## config.mk

```make
export PLATFORM = ihp-sg13g2
export DESIGN_NAME = kfpga_config_loader
export DESIGN_NICKNAME = d
export VERILOG_FILES = /design/src/rtl/kfpga_config_loader.sv
export SDC_FILE = /design/constraint.sdc
export NUM_CORES = 1
export LEC_CHECK = 0
export BUFFER_PORTS_ARGS = -buffer_cell sg13g2_buf_2
export CORE_MARGIN = 35
export CORE_UTILIZATION = 50
export DETAILED_ROUTE_END_ITERATION = 10
export PLACE_DENSITY = 0.72
export SLEW_MARGIN = 20
export SYNTH_ARGS = -nofsm -noshare
export SYNTH_HDL_FRONTEND = slang
export SYNTH_SLANG_ARGS = --single-unit
```

## constraint.sdc

```tcl
create_clock -name clock -period 1.6 [get_ports clock]
set_clock_uncertainty 0.05 [all_clocks]
set_input_delay 0.08 -clock clock [delete_from_list [all_inputs] [get_ports clock]]
set_output_delay 0.08 -clock clock [all_outputs]
set_load 0.01 [all_outputs]
```

## src/rtl/kfpga_config_loader.sv

```systemverilog
// kfpga_config_loader
//
// Streams a configuration bitstream into the single config chain of a
// WIDTH x HEIGHT kFPGA core. Words arrive over a valid/ready handshake and
// are serialised LSB-first, one bit per clock, with no bubbles between
// back-to-back words. The fabric is held in reset while the chain loads.
// It is released once the last bit is in place.
//
// Optional feature (define KFPGA_LOADER_VERIFY_EN):
//   A CRC-16-CCITT is accumulated over the loaded bits. The chain is then
//   rotated once through itself while a second CRC runs over the chain tail.
//   Matching CRCs finish in DONE. A mismatch finishes in FAIL.
//
// Ports:
//   clock               block clock, also the core config clock
//   reset               asynchronous, active-high
//   start               one-cycle pulse, begins a load (from IDLE/DONE/FAIL)
//   abort               terminates a load in progress
//   word_data           bitstream word, bit 0 is shifted first
//   word_valid          word_data valid
//   word_ready          loader accepts a word this cycle
//   busy                high in CLEAR/LOAD/VERIFY
//   done                success flag (held until the next start)
//   error               failure flag (held until the next start)
//   core_config_in      serial bit to the chain head
//   core_config_enable  chain shift enable
//   core_config_nreset  chain reset, active low
//   core_config_out     chain tail
//   core_nreset         fabric reset, active low
//   core_enable         fabric enable
module kfpga_config_loader #(
    parameter int WIDTH           = 1,
    parameter int HEIGHT          = 1,
    parameter int IOT_CONFIG_BITS = 8,
    parameter int LT_CONFIG_BITS  = 40,
    parameter int WORD_WIDTH      = 32,
    parameter int CLEAR_CYCLES    = 4
) (
    input  logic                  clock,
    input  logic                  reset,
    input  logic                  start,
    input  logic                  abort,
    input  logic [WORD_WIDTH-1:0] word_data,
    input  logic                  word_valid,
    output logic                  word_ready,
    output logic                  busy,
    output logic                  done,
    output logic                  error,
    output logic                  core_config_in,
    output logic                  core_config_enable,
    output logic                  core_config_nreset,
    input  logic                  core_config_out,
    output logic                  core_nreset,
    output logic                  core_enable
);

    localparam int CHAIN_LENGTH = 2 * (WIDTH + HEIGHT) * IOT_CONFIG_BITS
                                + WIDTH * HEIGHT * LT_CONFIG_BITS;
    localparam int NUM_WORDS    = (CHAIN_LENGTH + WORD_WIDTH - 1) / WORD_WIDTH;
    localparam int CNT_W        = $clog2(CHAIN_LENGTH + 1);
    localparam int CLR_W        = $clog2(CLEAR_CYCLES + 1);
    localparam int WW_CAP       = (WORD_WIDTH < CHAIN_LENGTH) ? WORD_WIDTH : CHAIN_LENGTH;

    localparam logic [CNT_W-1:0] CHAIN_C = CNT_W'(CHAIN_LENGTH);
    localparam logic [CNT_W-1:0] NWORD_C = CNT_W'(NUM_WORDS);
    localparam logic [CNT_W-1:0] WW_C    = CNT_W'(WW_CAP);
    localparam logic [CNT_W-1:0] ONE_C   = CNT_W'(1);
    localparam logic [CLR_W-1:0] CLR_END = CLR_W'(CLEAR_CYCLES - 1);

    typedef enum logic [2:0] {
        S_IDLE,
        S_CLEAR,
        S_LOAD,
`ifdef KFPGA_LOADER_VERIFY_EN
        S_VERIFY,
`endif
        S_DONE,
        S_FAIL
    } state_t;

    state_t             state, state_d;
    logic [CLR_W-1:0]   clear_cnt;
    logic [CNT_W-1:0]   words_accepted;
    logic [CNT_W-1:0]   bits_remaining;
    logic [CNT_W-1:0]   pending;
    logic [1:0]         done_cnt;
    logic               cfg_nreset_q;
    logic               last_bit;
    logic [WORD_WIDTH-1:0] shreg;

    logic               shift_en;
    logic               xfer;
    logic               load_last;
    logic               clear_last;
    logic               start_go;
    logic [CNT_W-1:0]   bits_after;

`ifdef KFPGA_LOADER_VERIFY_EN
    logic [15:0]        crc_load;
    logic [15:0]        crc_verify;
    logic [15:0]        crc_v_next;
    logic               rot_en;
    logic               rot_last;
    logic               crc_ok;

    // Serial CRC-16-CCITT, poly 0x1021, MSB-first feedback.
    function automatic logic [15:0] crc_step(input logic [15:0] crc, input logic bit_in);
        logic fb;
        fb = crc[15] ^ bit_in;
        return {crc[14:0], 1'b0} ^ (fb ? 16'h1021 : 16'h0000);
    endfunction
`else
    logic               unused_core_config_out;
    assign unused_core_config_out = core_config_out;
`endif

    // Datapath control decode
    always_comb begin
        shift_en   = (state == S_LOAD) && (pending != '0);
        // Refill one bit early so the next word follows without a bubble.
        word_ready = (state == S_LOAD) && (pending <= ONE_C) && (words_accepted < NWORD_C);
        xfer       = word_valid && word_ready;
        bits_after = shift_en ? (bits_remaining - ONE_C) : bits_remaining;
        load_last  = shift_en && (bits_remaining == ONE_C);
        clear_last = (clear_cnt == CLR_END);
        start_go   = (state_d == S_CLEAR) && (state != S_CLEAR);
`ifdef KFPGA_LOADER_VERIFY_EN
        rot_en     = (state == S_VERIFY);
        rot_last   = rot_en && (bits_remaining == ONE_C);
        crc_v_next = crc_step(crc_verify, core_config_out);
        // The final tail bit is folded in here, in the cycle it is rotated.
        crc_ok     = (crc_v_next == crc_load);
`endif
    end

    // State register
    always_ff @(posedge clock or posedge reset) begin
        if (reset) state <= S_IDLE;
        else       state <= state_d;
    end

    // Next-state logic
    always_comb begin
        state_d = state;
        case (state)
            S_IDLE, S_DONE, S_FAIL: begin
                if (start) state_d = S_CLEAR;
            end
            S_CLEAR: begin
                if (abort)           state_d = S_FAIL;
                else if (clear_last) state_d = S_LOAD;
            end
            S_LOAD: begin
                if (abort) state_d = S_FAIL;
                else if (load_last) begin
`ifdef KFPGA_LOADER_VERIFY_EN
                    state_d = S_VERIFY;
`else
                    state_d = S_DONE;
`endif
                end
            end
`ifdef KFPGA_LOADER_VERIFY_EN
            S_VERIFY: begin
                if (abort)         state_d = S_FAIL;
                else if (rot_last) state_d = crc_ok ? S_DONE : S_FAIL;
            end
`endif
            default: state_d = S_IDLE;
        endcase
    end

    // Output logic
    always_comb begin
        busy               = (state == S_CLEAR) || (state == S_LOAD);
        done               = (state == S_DONE);
        error              = (state == S_FAIL);
        core_config_enable = shift_en;
        // When the chain is stalled the serial line keeps its last bit.
        core_config_in     = shift_en ? shreg[0] : last_bit;
        core_config_nreset = cfg_nreset_q;
        core_nreset        = (state == S_DONE) && (done_cnt != 2'd0);
        core_enable        = (state == S_DONE) && (done_cnt == 2'd2);
`ifdef KFPGA_LOADER_VERIFY_EN
        busy = busy || rot_en;
        if (rot_en) begin
            core_config_enable = 1'b1;
            core_config_in     = core_config_out;
        end
`endif
    end

    // Control counters
    always_ff @(posedge clock or posedge reset) begin
        if (reset) begin
            clear_cnt      <= '0;
            words_accepted <= '0;
            bits_remaining <= '0;
            pending        <= '0;
            done_cnt       <= 2'd0;
            cfg_nreset_q   <= 1'b0;
            last_bit       <= 1'b0;
        end else begin
            clear_cnt <= (state == S_CLEAR && !clear_last) ? clear_cnt + 1'b1 : '0;

            if (start_go)
                cfg_nreset_q <= 1'b0;
            else if (state == S_CLEAR && state_d == S_LOAD)
                cfg_nreset_q <= 1'b1;

            if (state == S_DONE && done_cnt != 2'd2) done_cnt <= done_cnt + 2'd1;
            else if (state != S_DONE)                done_cnt <= 2'd0;

            if (start_go) begin
                words_accepted <= '0;
                bits_remaining <= CHAIN_C;
                pending        <= '0;
            end else if (state == S_LOAD) begin
                bits_remaining <= bits_after;
                if (xfer) begin
                    words_accepted <= words_accepted + ONE_C;
                    pending        <= (bits_after > WW_C) ? WW_C : bits_after;
                end else if (shift_en) begin
                    pending <= pending - ONE_C;
                end
                if (shift_en) last_bit <= shreg[0];
`ifdef KFPGA_LOADER_VERIFY_EN
                // The same counter then times the rotate pass.
                if (load_last) bits_remaining <= CHAIN_C;
            end else if (rot_en) begin
                bits_remaining <= bits_remaining - ONE_C;
                last_bit       <= core_config_out;
`endif
            end
        end
    end

    // Shift register and CRC data
    always_ff @(posedge clock) begin
        if (xfer)          shreg <= word_data;
        else if (shift_en) shreg <= shreg >> 1;
`ifdef KFPGA_LOADER_VERIFY_EN
        if (start_go)      crc_load <= 16'hFFFF;
        else if (shift_en) crc_load <= crc_step(crc_load, shreg[0]);
        if (load_last)     crc_verify <= 16'hFFFF;
        else if (rot_en)   crc_verify <= crc_v_next;
`endif
    end

endmodule
```

## ihp-sg13g2_excerpts/config.mk

```make
# From ihp-sg13g2/config.mk (excerpt)
# A value set with ?= is a default, which the design's own settings replace.
export DONT_USE_CELLS += \
sg13g2_lgcp_1 \
sg13g2_sighold \
sg13g2_slgcp_1 \
sg13g2_dfrbp_2
export IO_PLACER_V ?= Metal2
export IO_PLACER_H ?= Metal3
export CORE_MARGIN ?= 17.5
export PLACE_DENSITY ?= 0.65
export MIN_ROUTING_LAYER    ?= Metal2
export MAX_ROUTING_LAYER    ?= Metal5
```

## ihp-sg13g2_excerpts/tech.lef

```lef
# From ihp-sg13g2/lef/sg13g2_tech.lef (excerpt)
LAYER Metal1
  TYPE ROUTING ;
  DIRECTION HORIZONTAL ;
  PITCH 0.42 ;
  WIDTH 0.16 ;
END Metal1
LAYER Metal2
  TYPE ROUTING ;
  DIRECTION VERTICAL ;
  PITCH 0.48 ;
  WIDTH 0.20 ;
END Metal2
LAYER Metal3
  TYPE ROUTING ;
  DIRECTION HORIZONTAL ;
  PITCH 0.42 ;
  WIDTH 0.20 ;
END Metal3
LAYER Metal4
  TYPE ROUTING ;
  DIRECTION VERTICAL ;
  PITCH 0.48 ;
  WIDTH 0.20 ;
END Metal4
LAYER Metal5
  TYPE ROUTING ;
  DIRECTION HORIZONTAL ;
  PITCH 0.42 ;
  WIDTH 0.20 ;
END Metal5
# From ihp-sg13g2/lef/sg13g2_stdcell.lef (excerpt)
SITE CoreSite
  CLASS CORE ;
  SIZE 0.48 BY 3.78 ;
END CoreSite
```

## ihp-sg13g2_excerpts/setRC.tcl

```tcl
# From ihp-sg13g2/setRC.tcl (excerpt)
# Resistance in kohm and capacitance in pF, per um of wire. Final timing uses extracted values instead.
set_layer_rc -layer Metal2 -resistance 2.53519E-03 -capacitance 1.69121E-04
set_layer_rc -layer Metal3 -resistance 1.54329E-03 -capacitance 1.82832E-04
set_layer_rc -layer Metal4 -resistance 6.31424E-04 -capacitance 1.66454E-04
set_layer_rc -layer Metal5 -resistance 6.84051E-04 -capacitance 8.57431E-05
set_wire_rc -signal -resistance 2.07259E-03 -capacitance 1.73072E-04
set_wire_rc -clock -resistance 2.48603E-03 -capacitance 1.44812E-04
```

## ihp-sg13g2_excerpts/cells.lib

```liberty
/* Excerpt of the cell library that the flow read, with its values unchanged. It holds, for a
   selection of cell families, the type with the most instances after synthesis (run 1). Some cells
   of the worst setup path after synthesis (run 1) are included. Some of that path's arcs have their
   delay table, in full. Of an arc's conditions, only those that set its delay on the path are kept.
   Everything else is left out. */
/* ihp-sg13g2/lib/sg13g2_stdcell_typ_1p20V_25C.lib */
library (sg13g2_stdcell_typ_1p20V_25C) {
  delay_model : table_lookup;
  capacitive_load_unit (1,pf);
  leakage_power_unit : "1pW";
  time_unit : "1ns";
  voltage_unit : "1V";
  nom_temperature : 25;
  nom_voltage : 1.2;
  operating_conditions (sg13g2_stdcell_typ_1p20V_25C) {
    process : 1;
    temperature : 25;
    voltage : 1.2;
  }
  lu_table_template (TIMING_DELAY_7x7ds1) {
    variable_1 : input_net_transition;
    variable_2 : total_output_net_capacitance;
  }
  cell (sg13g2_buf_4) {
    area : 14.5152;
    pin (X) {
      direction : "output";
      function : "A";
      max_capacitance : 1.2;
      timing () {
        related_pin : "A";
        timing_sense : positive_unate;
        timing_type : combinational;
        cell_fall (TIMING_DELAY_7x7ds1) {
          index_1 ("0.0186, 0.0966, 0.174, 0.3294, 0.6408, 1.263, 2.5074");
          index_2 ("0.001, 0.0936, 0.156, 0.2592, 0.432, 0.72, 1.2");
          values ( \
            "0.0624446, 0.126646, 0.162059, 0.219971, 0.3164, 0.47678, 0.744084", \
            "0.0998451, 0.165055, 0.200625, 0.258456, 0.354944, 0.515315, 0.782426", \
            "0.124525, 0.191821, 0.227359, 0.285247, 0.381483, 0.541902, 0.809068", \
            "0.159644, 0.231784, 0.267445, 0.325087, 0.421314, 0.581694, 0.848629", \
            "0.206049, 0.287523, 0.324136, 0.381138, 0.476863, 0.636349, 0.903047", \
            "0.260422, 0.356317, 0.393672, 0.451581, 0.546171, 0.704788, 0.970741", \
            "0.316414, 0.433542, 0.476436, 0.536923, 0.632485, 0.792146, 1.05667" \
          );
        }
      }
    }
    pin (A) {
      direction : "input";
      capacitance : 0.00370215;
    }
  }
  cell (sg13g2_dfrbpq_1) {
    area : 48.9888;
    cell_leakage_power : 510.516;
    pin (Q) {
      direction : "output";
      function : "IQ";
      max_capacitance : 0.3;
    }
    pin (CLK) {
      direction : "input";
      capacitance : 0.00276968;
    }
    pin (D) {
      direction : "input";
      capacitance : 0.00141962;
    }
    pin (RESET_B) {
      direction : "input";
      capacitance : 0.00508666;
    }
    ff (IQ,IQN) {
      clear : "RESET_B'";
      clocked_on : "CLK";
      next_state : "D";
    }
  }
  cell (sg13g2_mux2_1) {
    area : 18.144;
    cell_leakage_power : 246.339;
    pin (X) {
      direction : "output";
      function : "(!S*A0)+(S*A1)";
      max_capacitance : 0.3;
      timing () {
        related_pin : "S";
        timing_sense : negative_unate;
        timing_type : combinational;
        when : "(A0 * !A1)";
        cell_fall (TIMING_DELAY_7x7ds1) {
          index_1 ("0.0186, 0.0966, 0.174, 0.3294, 0.6408, 1.263, 2.5074");
          index_2 ("0.001, 0.0234, 0.039, 0.0648, 0.108, 0.18, 0.3");
          values ( \
            "0.138607, 0.204684, 0.240811, 0.299048, 0.395457, 0.555442, 0.821987", \
            "0.171992, 0.237997, 0.274246, 0.332492, 0.428918, 0.58914, 0.855724", \
            "0.193266, 0.259153, 0.295551, 0.353757, 0.450214, 0.610351, 0.876965", \
            "0.223782, 0.289763, 0.326061, 0.384371, 0.480781, 0.640974, 0.90745", \
            "0.268417, 0.334422, 0.370815, 0.429111, 0.525507, 0.685743, 0.952196", \
            "0.330238, 0.396961, 0.433315, 0.491585, 0.588106, 0.748273, 1.01484", \
            "0.412935, 0.481315, 0.517845, 0.576458, 0.672935, 0.833431, 1.0999" \
          );
        }
      }
    }
    pin (A0) {
      direction : "input";
      capacitance : 0.00278055;
    }
    pin (A1) {
      direction : "input";
      capacitance : 0.00288461;
    }
    pin (S) {
      direction : "input";
      capacitance : 0.00505031;
    }
  }
  cell (sg13g2_nand3_1) {
    area : 9.072;
    cell_leakage_power : 87.1848;
    pin (Y) {
      direction : "output";
      function : "!(A*B*C)";
      max_capacitance : 0.3;
    }
    pin (A) {
      direction : "input";
      capacitance : 0.00287977;
    }
    pin (B) {
      direction : "input";
      capacitance : 0.00300949;
    }
    pin (C) {
      direction : "input";
      capacitance : 0.00297917;
    }
  }
  cell (sg13g2_nor2_1) {
    area : 7.2576;
    cell_leakage_power : 82.9235;
    pin (Y) {
      direction : "output";
      function : "!(A+B)";
      max_capacitance : 0.3;
    }
    pin (A) {
      direction : "input";
      capacitance : 0.00304068;
    }
    pin (B) {
      direction : "input";
      capacitance : 0.00291906;
    }
  }
}
```

==> Cells and area after synthesis (run 1), for the excerpt's cell types <==
{ "synth_cell_usage": {"columns": ["cell_type", "count", "area_um2"], "rows": [
  ["mux2_1", 66, 1197.5],
  ["dfrbpq_1", 63, 3086.3],
  ["nor2_1", 22, 159.7],
  ["nand3_1", 13, 117.9],
  ["buf_4", 3, 43.5],
  ["types not in the excerpt (31)", 132, 1336.9],
  ["total", 299, 5941.8]
]} }

==> Worst setup path after synthesis (run 1), arc by arc <==
No wires, ideal clock.
{ "synth_launch": {"path_type": "flip-flop to flip-flop", "launch_clock_arrival_ns": 0.0000} }
{ "synth_arcs": {"columns": ["cell_type", "arc", "edge_in_out", "in_slew_ns", "fanout", "load_cap_pF", "arc_delay_ns"], "rows": [
  ["dfrbpq_1", "CLK->Q", "rise->fall", 0.0000, 5, 0.0148, 0.1792],
  ["or3_2", "A->X", "fall->fall", 0.0542, 6, 0.0188, 0.2150],
  ["or4_1", "C->X", "fall->fall", 0.0658, 1, 0.0036, 0.1916],
  ["buf_4", "A->X", "fall->fall", 0.0439, 6, 0.0224, 0.0895],
  ["nand2_2", "A->Y", "fall->rise", 0.0328, 2, 0.0126, 0.0416],
  ["buf_8", "A->X", "rise->rise", 0.0463, 10, 0.0517, 0.0893],
  ["buf_8", "A->X", "rise->rise", 0.0400, 10, 0.0510, 0.0859],
  ["mux2_1", "S->X", "rise->fall", 0.0394, 1, 0.0028, 0.1529],
  ["mux2_1", "A1->X", "fall->fall", 0.0350, 1, 0.0014, 0.1051]
]} }
{ "synth_path_end": {"arrival_time_ns": 1.1501, "required_time_ns": 1.4282, "setup_slack_ns": 0.2781} }

==> summary.md, run 1 <==
| Metric | Value |
|---|---|
| Final setup viols | 0 |
| Worst slew margin | 0.911 |
| Via count | 2471 |
| Commonest cells after routing, fill and taps aside | mux2_1 (66), dfrbpq_1 (63), buf_2 (50), dlygate4sd3_1 (35), tiehi (32) |
| TNS Setup | 0 ps |
| Vias per cell | 5.55 |
| Sequential share of power | 0.581 |
| Share of layout cells above drive strength 1 | 0.184 |
| CORE AREA | 11500 µm² |
| Root Driver | buf_4 |
| Reg2Reg Setup Slack | ~140 ps |
| Period utilisation layout | 0.942 |
| Largest net degree at the start of global routing | 17 |
| I/O Buffers | 45 |
| Reg-to-Reg End | pending[5]$_DFFE_PP0P_ |
| Setup CP Type | flop to output pin |
| Critical path arrival | 1380 ps |
| 1st-pass router iterations | 4 |
| FF+latch count, synth | 63 |
| Most common cell after layout, fill and taps aside | mux2_1 |
| Max-fanout violation count | 1 |
| Area leader, netlist | dfrbpq_1 |
| Critical path capture point type | output pin |
| Nets | 484 |
| Switch Pwr | 817 µW |
| Area delta synth->final | 29.0% |
| Reg2Reg Depth | 8 |
| # H-tree levels | 4 |
| GRT Util Overall | 0.0458 |
| Distinct cells, synth | 36 |
| Final antenna-violating net count | 0 |
| Mapped Cells | ~300 |
| Fin worst setup slack | 92.3 ps |
| Initial antenna violation count | 0 |
| Clock power frac | 0.266 |
| Multi-input logic area | 2570 µm² |
| Gate power share | 0.153 |
| Register area | 3090 µm² |
| Top cell type's share of synthesized area | 0.519 |
| Critical-path maximum fanout | 6 |
| Sw Share | 0.186 |
| Min cycle time layout | 1510 ps |
| Cell row count | 28 |
| I/O pin count | 47 |
| Max-cap violations | 0 |
| WP data required | 1470 ps |
| Metal3 WL | roughly 4.4 mm |
| Final non-filler cell total | 445 |
| Worst IR drop on VDD | approximately 12 mV |
| Final wirelength | 10.6 mm |
| Chip Height | 179 µm |
| Antenna diodes | 0 |
| Status | complete, but fails checks |
| N_taps | 0 |
| Sequential share of the synthesized area | 0.519 |
| Placed insts | 388 |
| Global-route congestion overflow total | 0 |
| Slew Limit Fails | 0 |
| Worst Max-Slew Pin Slew | 224 ps |
| Hold Violations, Final | 0 |
| Power density cells | about 570 nW/µm² |
| Launching point of the worst reg2reg path | pending[3]$_DFFE_PP0P_ |
| Vias in the first global route | 2628 |
| Worst setup path start | pending[3]$_DFFE_PP0P_ |
| Cell area after synthesis | ~5900 µm² |
| CTS Buf Count | 17 |
| FILL cells | 553 |
| DR iter-0 viols | approximately 130 |
| Hpwl dp | 7.82 mm |
| Worst skew pair latency | 320 ps |
| Hold/Removal Path Class | input pin to async pin |
| Avg Cell Area, Syn | 19.9 µm² |
| F_max | 663 MHz |
| RSZ-0062 raised after global routing | false |
| Clk buf depth | 2 |
| Full die area | 32000 µm² |
| Clk slew on worst S/H paths | 30 ps |
| Violated checks | fanout limit |
| Starting Density | 0.515 |
| Crit start category | flop |
| DIE WIDTH | 179 µm |
| Routed wl Metal4 | 224 µm |
| Primary flip-flop cell chosen by synthesis mapping | dfrbpq_1 |
| Setup WS pre-CTS | 174 ps |
| TritonCTS clock tree | done |
| P_leak | 296 nW |
| Drt drc | 0 |
| Synth top area cells | dfrbpq_1 (52%), mux2_1 (20%), nor2_1 (2.7%) |
| WL/cell | 23.7 µm |
| Syn. warnings | 1 |
| Clk sink count | 63 |
| Metal2 WL | approximately 6 mm |
| First-pass GRT wire length | about 16 mm |
| Int Power | about 3.6 mW |
| Routability cong. | 0.497 |
==> worst max-delay path, stage by stage, from the launching register on <==
cell	delay, ps
dfrbpq_1	200
or3_2	210
or4_1	200
nand2_2	70
buf_8	90
inv_2	50
mux2_1	140
buf_2	90
==> layer usage <==
metal,share of wire,up-vias,global-route usage
Metal3,0.41,30,0.0681
Metal2,0.57,1074,0.121
Metal5,0,-,0
Metal1,-,1367,-
Metal4,0.021,0,0
==> synthesized netlist by cell type (3+ instances only) <==
master	n
a21o_1	4
a22oi_1	9
nor2b_1	4
buf_2	4
nand3_1	13
buf_8	4
buf_4	3
xnor2_1	5
o21ai_1	13
or2_1	4
inv_1	12
or4_1	4
mux2_1	66
buf_1	4
and2_1	10
nor4_1	5
nor3_1	5
nand2_1	12
nor2_1	22
nand2b_1	4
dfrbpq_1	63
a21oi_1	10
==> cell type report <==
cell class / instances / share of cell area
inverter: 13 / 0.00947
multi-input combinational: 207 / 0.336
clock inverter: 1 / 0.000710
sequential: 63 / 0.403
clock buffer: 17 / 0.0511
timing repair buffer: 112 / 0.170
tie: 32 / 0.0303
==> power by group through the flow <==
stage / Clock, mW / Sequential [mW] / Combinational, mW
finish: 1.17 / 2.55 / 0.673
global route: 1.26 / 2.57 / 0.744
CTS: 1.20 / 2.55 / 0.660
detailed placement: 0 / 2.57 / 0.590
global placement: 0 / 2.56 / 0.580
floorplan: 0 / 2.53 / 0.481
==> worst max-delay path by stage <==
stage	to	slack, ps	cells after the start
after CTS	core_config_in	30	7
after floorplan	shreg[13]$_DFFE_PP_	280	8
after detailed placement	pending[1]$_DFFE_PP0P_	170	7
final	core_config_in	90	7
after global routing	core_config_in	20	7
after global placement	pending[1]$_DFFE_PP0P_	170	7
==> flip-flops by register name (all words and copies together), names as in the netlist <==
name                count
shreg                  32
bits_remaining          7
pending                 7
words_accepted          7
clear_cnt               3
state                   3
done_cnt                2
core_config_nreset      1
last_bit                1
==> through the flow <==
step | hold WS [ps] | instance area (µm²) | power [mW] | util
finish | 20.4 | 7660 | 4.39 | 0.665
global placement | 191 | 6660 | 3.14 | 0.578
CTS | 21.5 | 7640 | 4.41 | 0.663
detailed placement | 196 | 6660 | 3.16 | 0.578
global route | 19.2 | 7660 | 4.58 | 0.665
floorplan | 126 | 6170 | 3.01 | -
==> timing repair <==
item                                   4_1_cts  5_1_grt
endpoints found under the hold margin       36        0
setup buffers                                1        3
hold buffers                                35        0
resized for setup                            0        1
pin swaps                                    0        3
setup endpoints to repair                    1        5
==> logic make-up (layout without fill, tap and decap cells) <==
logic type	after synthesis	count (layout)	share of synthesized area
flip-flops	63	63	0.519
AO/OA/AOI/OAI	37	37	0.0625
XOR/XNOR	6	6	0.0147
multiplexers	66	66	0.202
buffers and inverters	28	143	0.0464
other	1	32	0.00122
AND/OR/NAND/NOR	98	98	0.154
Power figures use the tool's default switching activity.
==> run 2: changes to the inputs <==
--- a/config.mk
+++ b/config.mk
@@ -5,11 +5,12 @@
 export SDC_FILE = /design/constraint.sdc
 export NUM_CORES = 1
 export LEC_CHECK = 0
+export ABC_AREA = 1
 export BUFFER_PORTS_ARGS = -buffer_cell sg13g2_buf_2
 export CORE_MARGIN = 35
 export CORE_UTILIZATION = 50
 export DETAILED_ROUTE_END_ITERATION = 10
-export PLACE_DENSITY = 0.72
+export PLACE_DENSITY = 0.73
 export SLEW_MARGIN = 20
 export SYNTH_ARGS = -nofsm -noshare
 export SYNTH_HDL_FRONTEND = slang
==> run 2 against run 1 <==
  * Die area decreased by 2.9%
  * Clock power hardly changed
  * Worst setup slack better by 20 ps
  * Power increased by 12%
  * Design area is 0.59% lower
  * Register-to-register slack worse by 20 ps
  * Sequential power up 11%
  * Largest power group unchanged
  * The flow still finishes with violations (fanout limit)
  * Via count increased by 20%
  * Routed wire length grew 12%
  * Highest routed layer is now Metal5
  * Final cell count up 21%
  * Combinational power grew 37%
  * Area after synthesis is 4.8% lower
==> summary.md, run 2 <==
| Metric | Value |
|---|---|
| Max incr delay on CP | 190 ps |
| Mapped Cells | 371 |
| Syn. warnings | 1 |
| Worst Max-Slew Pin Slew | 246 ps |
| Largest net degree at the start of global routing | 17 |
| Final setup viols | 0 |
| N_taps | 0 |
| CP top delay family | buffers and inverters |
| Area of placed instances | 6440 µm² |
| Hold/Removal Path Class | input pin to flop |
| DR iter-0 viols | 199 |
| Critical path arrival | 1360 ps |
| Power density cells | 648 nW/µm² |
| Global-route congestion overflow total | 0 |
| Root Driver | buf_4 |
| Setup CP Type | flop to output pin |
| Area delta synth->final | 34.7% |
| Final wirelength | 11.8 mm |
| Sequential share of power | 0.574 |
| Final non-filler cell total | 538 |
| Hold Path End | shreg[1]$_DFFE_PP_ |
| Critical-path maximum fanout | 8 |
| F_max | 672 MHz |
| 1st-pass router iterations | 4 |
| Grt peak-use layer | Metal2 |
| Reg2Reg Setup Slack | 120 ps |
| Hpwl dp | around 8.4 mm |
| Most numerous cell on the critical path | buf_8 |
| Max-cap violations | 0 |
| Vias per cell | around 5.5 |
| P_leak | roughly 260 nW |
| Switch Pwr | 1.07 mW |
| CP max stage cell | dfrbpq_2 |
| Cell row count | 27 |
| Routability cong. | 0.496 |
| Distinct cells, synth | 29 |
| Clk buf depth | 2 |
| Total power | 4.94 mW |
| Int Power | 3.87 mW |
| FF+latch count, synth | 63 |
| DIE WIDTH | roughly 180 µm |
| Largest family of logic cells by synthesized area | compound AO/OA/AOI/OAI gates |
| Most frequent cells after synthesis | o21ai_1 (98), dfrbpq_1 (63), inv_1 (63), nand2_1 (31), nor2_1 (25) |
| Most common cell after layout, fill and taps aside | o21ai_1 |
| Sw Share | 0.217 |
| Reg2Reg Depth | 10 |
| Metal2 GRT Util | 0.136 |
| Max reg flops | 32 |
| I/O pin count | 47 |
| Layout Utilization | 0.704 |
| TritonCTS clock tree | done |
| Worst IR drop on VDD | 5.88 mV |
| Initial antenna violation count | 0 |
| # H-tree levels | 4 |
| WL/cell | 22.0 µm |
| Share of layout cells above drive strength 1 | 0.188 |
| CORE AREA | 10800 µm² |
| Cell area after synthesis | 5660 µm² |
| Vias in the first global route | roughly 3000 |
| WP data required | 1470 ps |
| Compound-gate portion of the synthesized area | 0.189 |
| Clock power frac | 0.239 |
| Critical path capture point type | output pin |
| Crit start category | flop |
| I/O Buffers | 45 |
| Violated checks | fanout limit |
| CTS Buf Count | 17 |
| Nets | 577 |
| Critical path buffers and inverters | 4 |
| Synth top area cells | dfrbpq_1 (55%), o21ai_1 (16%), inv_1 (6.1%) |
| Min cycle time layout | 1490 ps |
| Launching point of the worst reg2reg path | pending[2]$_DFFE_PP0P_ |
| Full die area | 31100 µm² |
| GRT Util Overall | 0.0509 |
| Hold Path Stages | 4 |
| Drt drc | 0 |
| Hold Violations, Final | 0 |
| Gate power share | 0.187 |
| GR Util Metal4 | 0 |
| Primary flip-flop cell chosen by synthesis mapping | dfrbpq_1 |
| Period utilisation layout | 0.930 |
| Area leader, netlist | dfrbpq_1 |
| Status | complete, but fails checks |
| Final Cell Area | 7620 µm² |
| Chip Height | 176 µm |
| Antenna diodes | 0 |
| Avg Cell Area, Syn | 15.2 µm² |
| Clk slew on worst S/H paths | roughly 30 ps |
| Reg-to-Reg End | shreg[30]$_DFFE_PP_ |
| Max-fanout violation count | 1 |
| Top cell type's share of synthesized area | 0.546 |
| Routing usage on Metal3 | 0.0743 |
| Most common cell in the netlist | o21ai_1 |
| Worst skew pair latency | about 330 ps |
| Simple-gate share of the synthesized area | 0.158 |
| Hold_sp | word_valid |
| Clk sink count | 63 |
| Slew Limit Fails | 0 |
| Starting Density | 0.522 |
| Cells along the critical path | nor3_2 > nand4_1 > buf_1 > nand2_2 > buf_8 > buf_8 > mux2_1 > buf_2 |
| Mux share of post-synthesis cell area | 0.00642 |
| Worst slew margin | 0.902 |
| First-pass GRT wire length | 18.3 mm |
| Xor and xnor fraction of the mapped netlist area | 0.0103 |
| Sequential share of the synthesized area | 0.546 |
| Placed insts | 467 |
| Via count | 2955 |
| Final antenna-violating net count | 0 |
| Most flop-heavy register | shreg |
| Commonest cells after routing, fill and taps aside | o21ai_1 (98), inv_1 (61), dfrbpq_1 (58), buf_2 (51), buf_1 (44) |
[run 2: cell count changes in the layout (fill, tap and decap cells not counted), sizes merged, moves of 3 or more]
cell	delta
a22oi	-5
and2	-8
buf	+22
inv	+55
mux2	-64
nand2	+18
nand2b	-5
nand4	+3
nor2	+4
nor3	+10
nor4	-5
o21ai	+85
or2	-3
or4	-4
[run 2: how the worst max path moves through the flow]
stage                                 from                     end  slack (ps)  depth (start not counted)
floorplan               state[1]$_DFF_PP0_  pending[1]$_DFFE_PP0P_         330                          9
global placement    pending[3]$_DFFE_PP0P_  pending[4]$_DFFE_PP0P_         130                          9
detailed placement      state[1]$_DFF_PP0_  pending[4]$_DFFE_PP0P_          90                          8
CTS                 pending[3]$_DFFE_PP0P_  pending[4]$_DFFE_PP0P_          -3                         11
global route            state[1]$_DFF_PP0_  pending[0]$_DFFE_PP0P_         -10                         12
finish              pending[1]$_DFFE_PP0P_          core_config_in         110                          8
[run 2: per-stage QoR]
stage	worst slack [ps]	hold slack (ps)	setup TNS (ps)
after global routing	-10.1	13.8	-11.0
final	113	14.6	0
after global placement	131	206	0
after detailed placement	93.4	215	0
after floorplan	330	129	0
after CTS	-2.73	25.8	-2.73
[run 2: cells by family after synthesis]
family / Yosys count
buffers and inverters: 83
other: 1
XOR/XNOR: 4
flip-flops: 63
multiplexers: 2
AND/OR/NAND/NOR: 103
AO/OA/AOI/OAI: 115
[run 2: layout make-up]
class / count / area (µm²)
clock inverters: 1 / 5.44
multi-input cells: 224 / 2090
inverters: 68 / 392
fillers: 525 / 3210
clock buffers: 17 / 392
flip-flops and latches: 63 / 3100
tie cells: 32 / 232
repair buffers: 133 / 1410
[run 2: metal layers]
layer / wire (µm) / share of wire
Metal2: 6720 / 0.57
Metal3: 4630 / 0.39
Metal4: 428 / 0.036
Metal5: 45 / 0.0038
[run 2: power by group through the flow]
stage	sequential, mW	clock (mW)	combinational (mW)
floorplan	2.82	0	0.536
global placement	2.84	0	0.737
detailed placement	2.85	0	0.759
CTS	2.83	1.21	0.850
global route	2.86	1.27	1.03
finish	2.84	1.18	0.921
[run 2: what timing repair did]
action	CTS	global route
resized for setup	4	18
pin swaps	5	15
hold buffers	34	0
setup buffers	6	15
hold endpoints to repair	36	0
setup endpoints to repair	1	31
cloned	0	0
[run 2: worst reg2reg max path, delay by kind of cell, from the launching register on]
kind	cells	stage delay (ps)
flip-flops	1	200
buffers and inverters	3	330
AO/OA/AOI/OAI	2	160
AND/OR/NAND/NOR	5	610
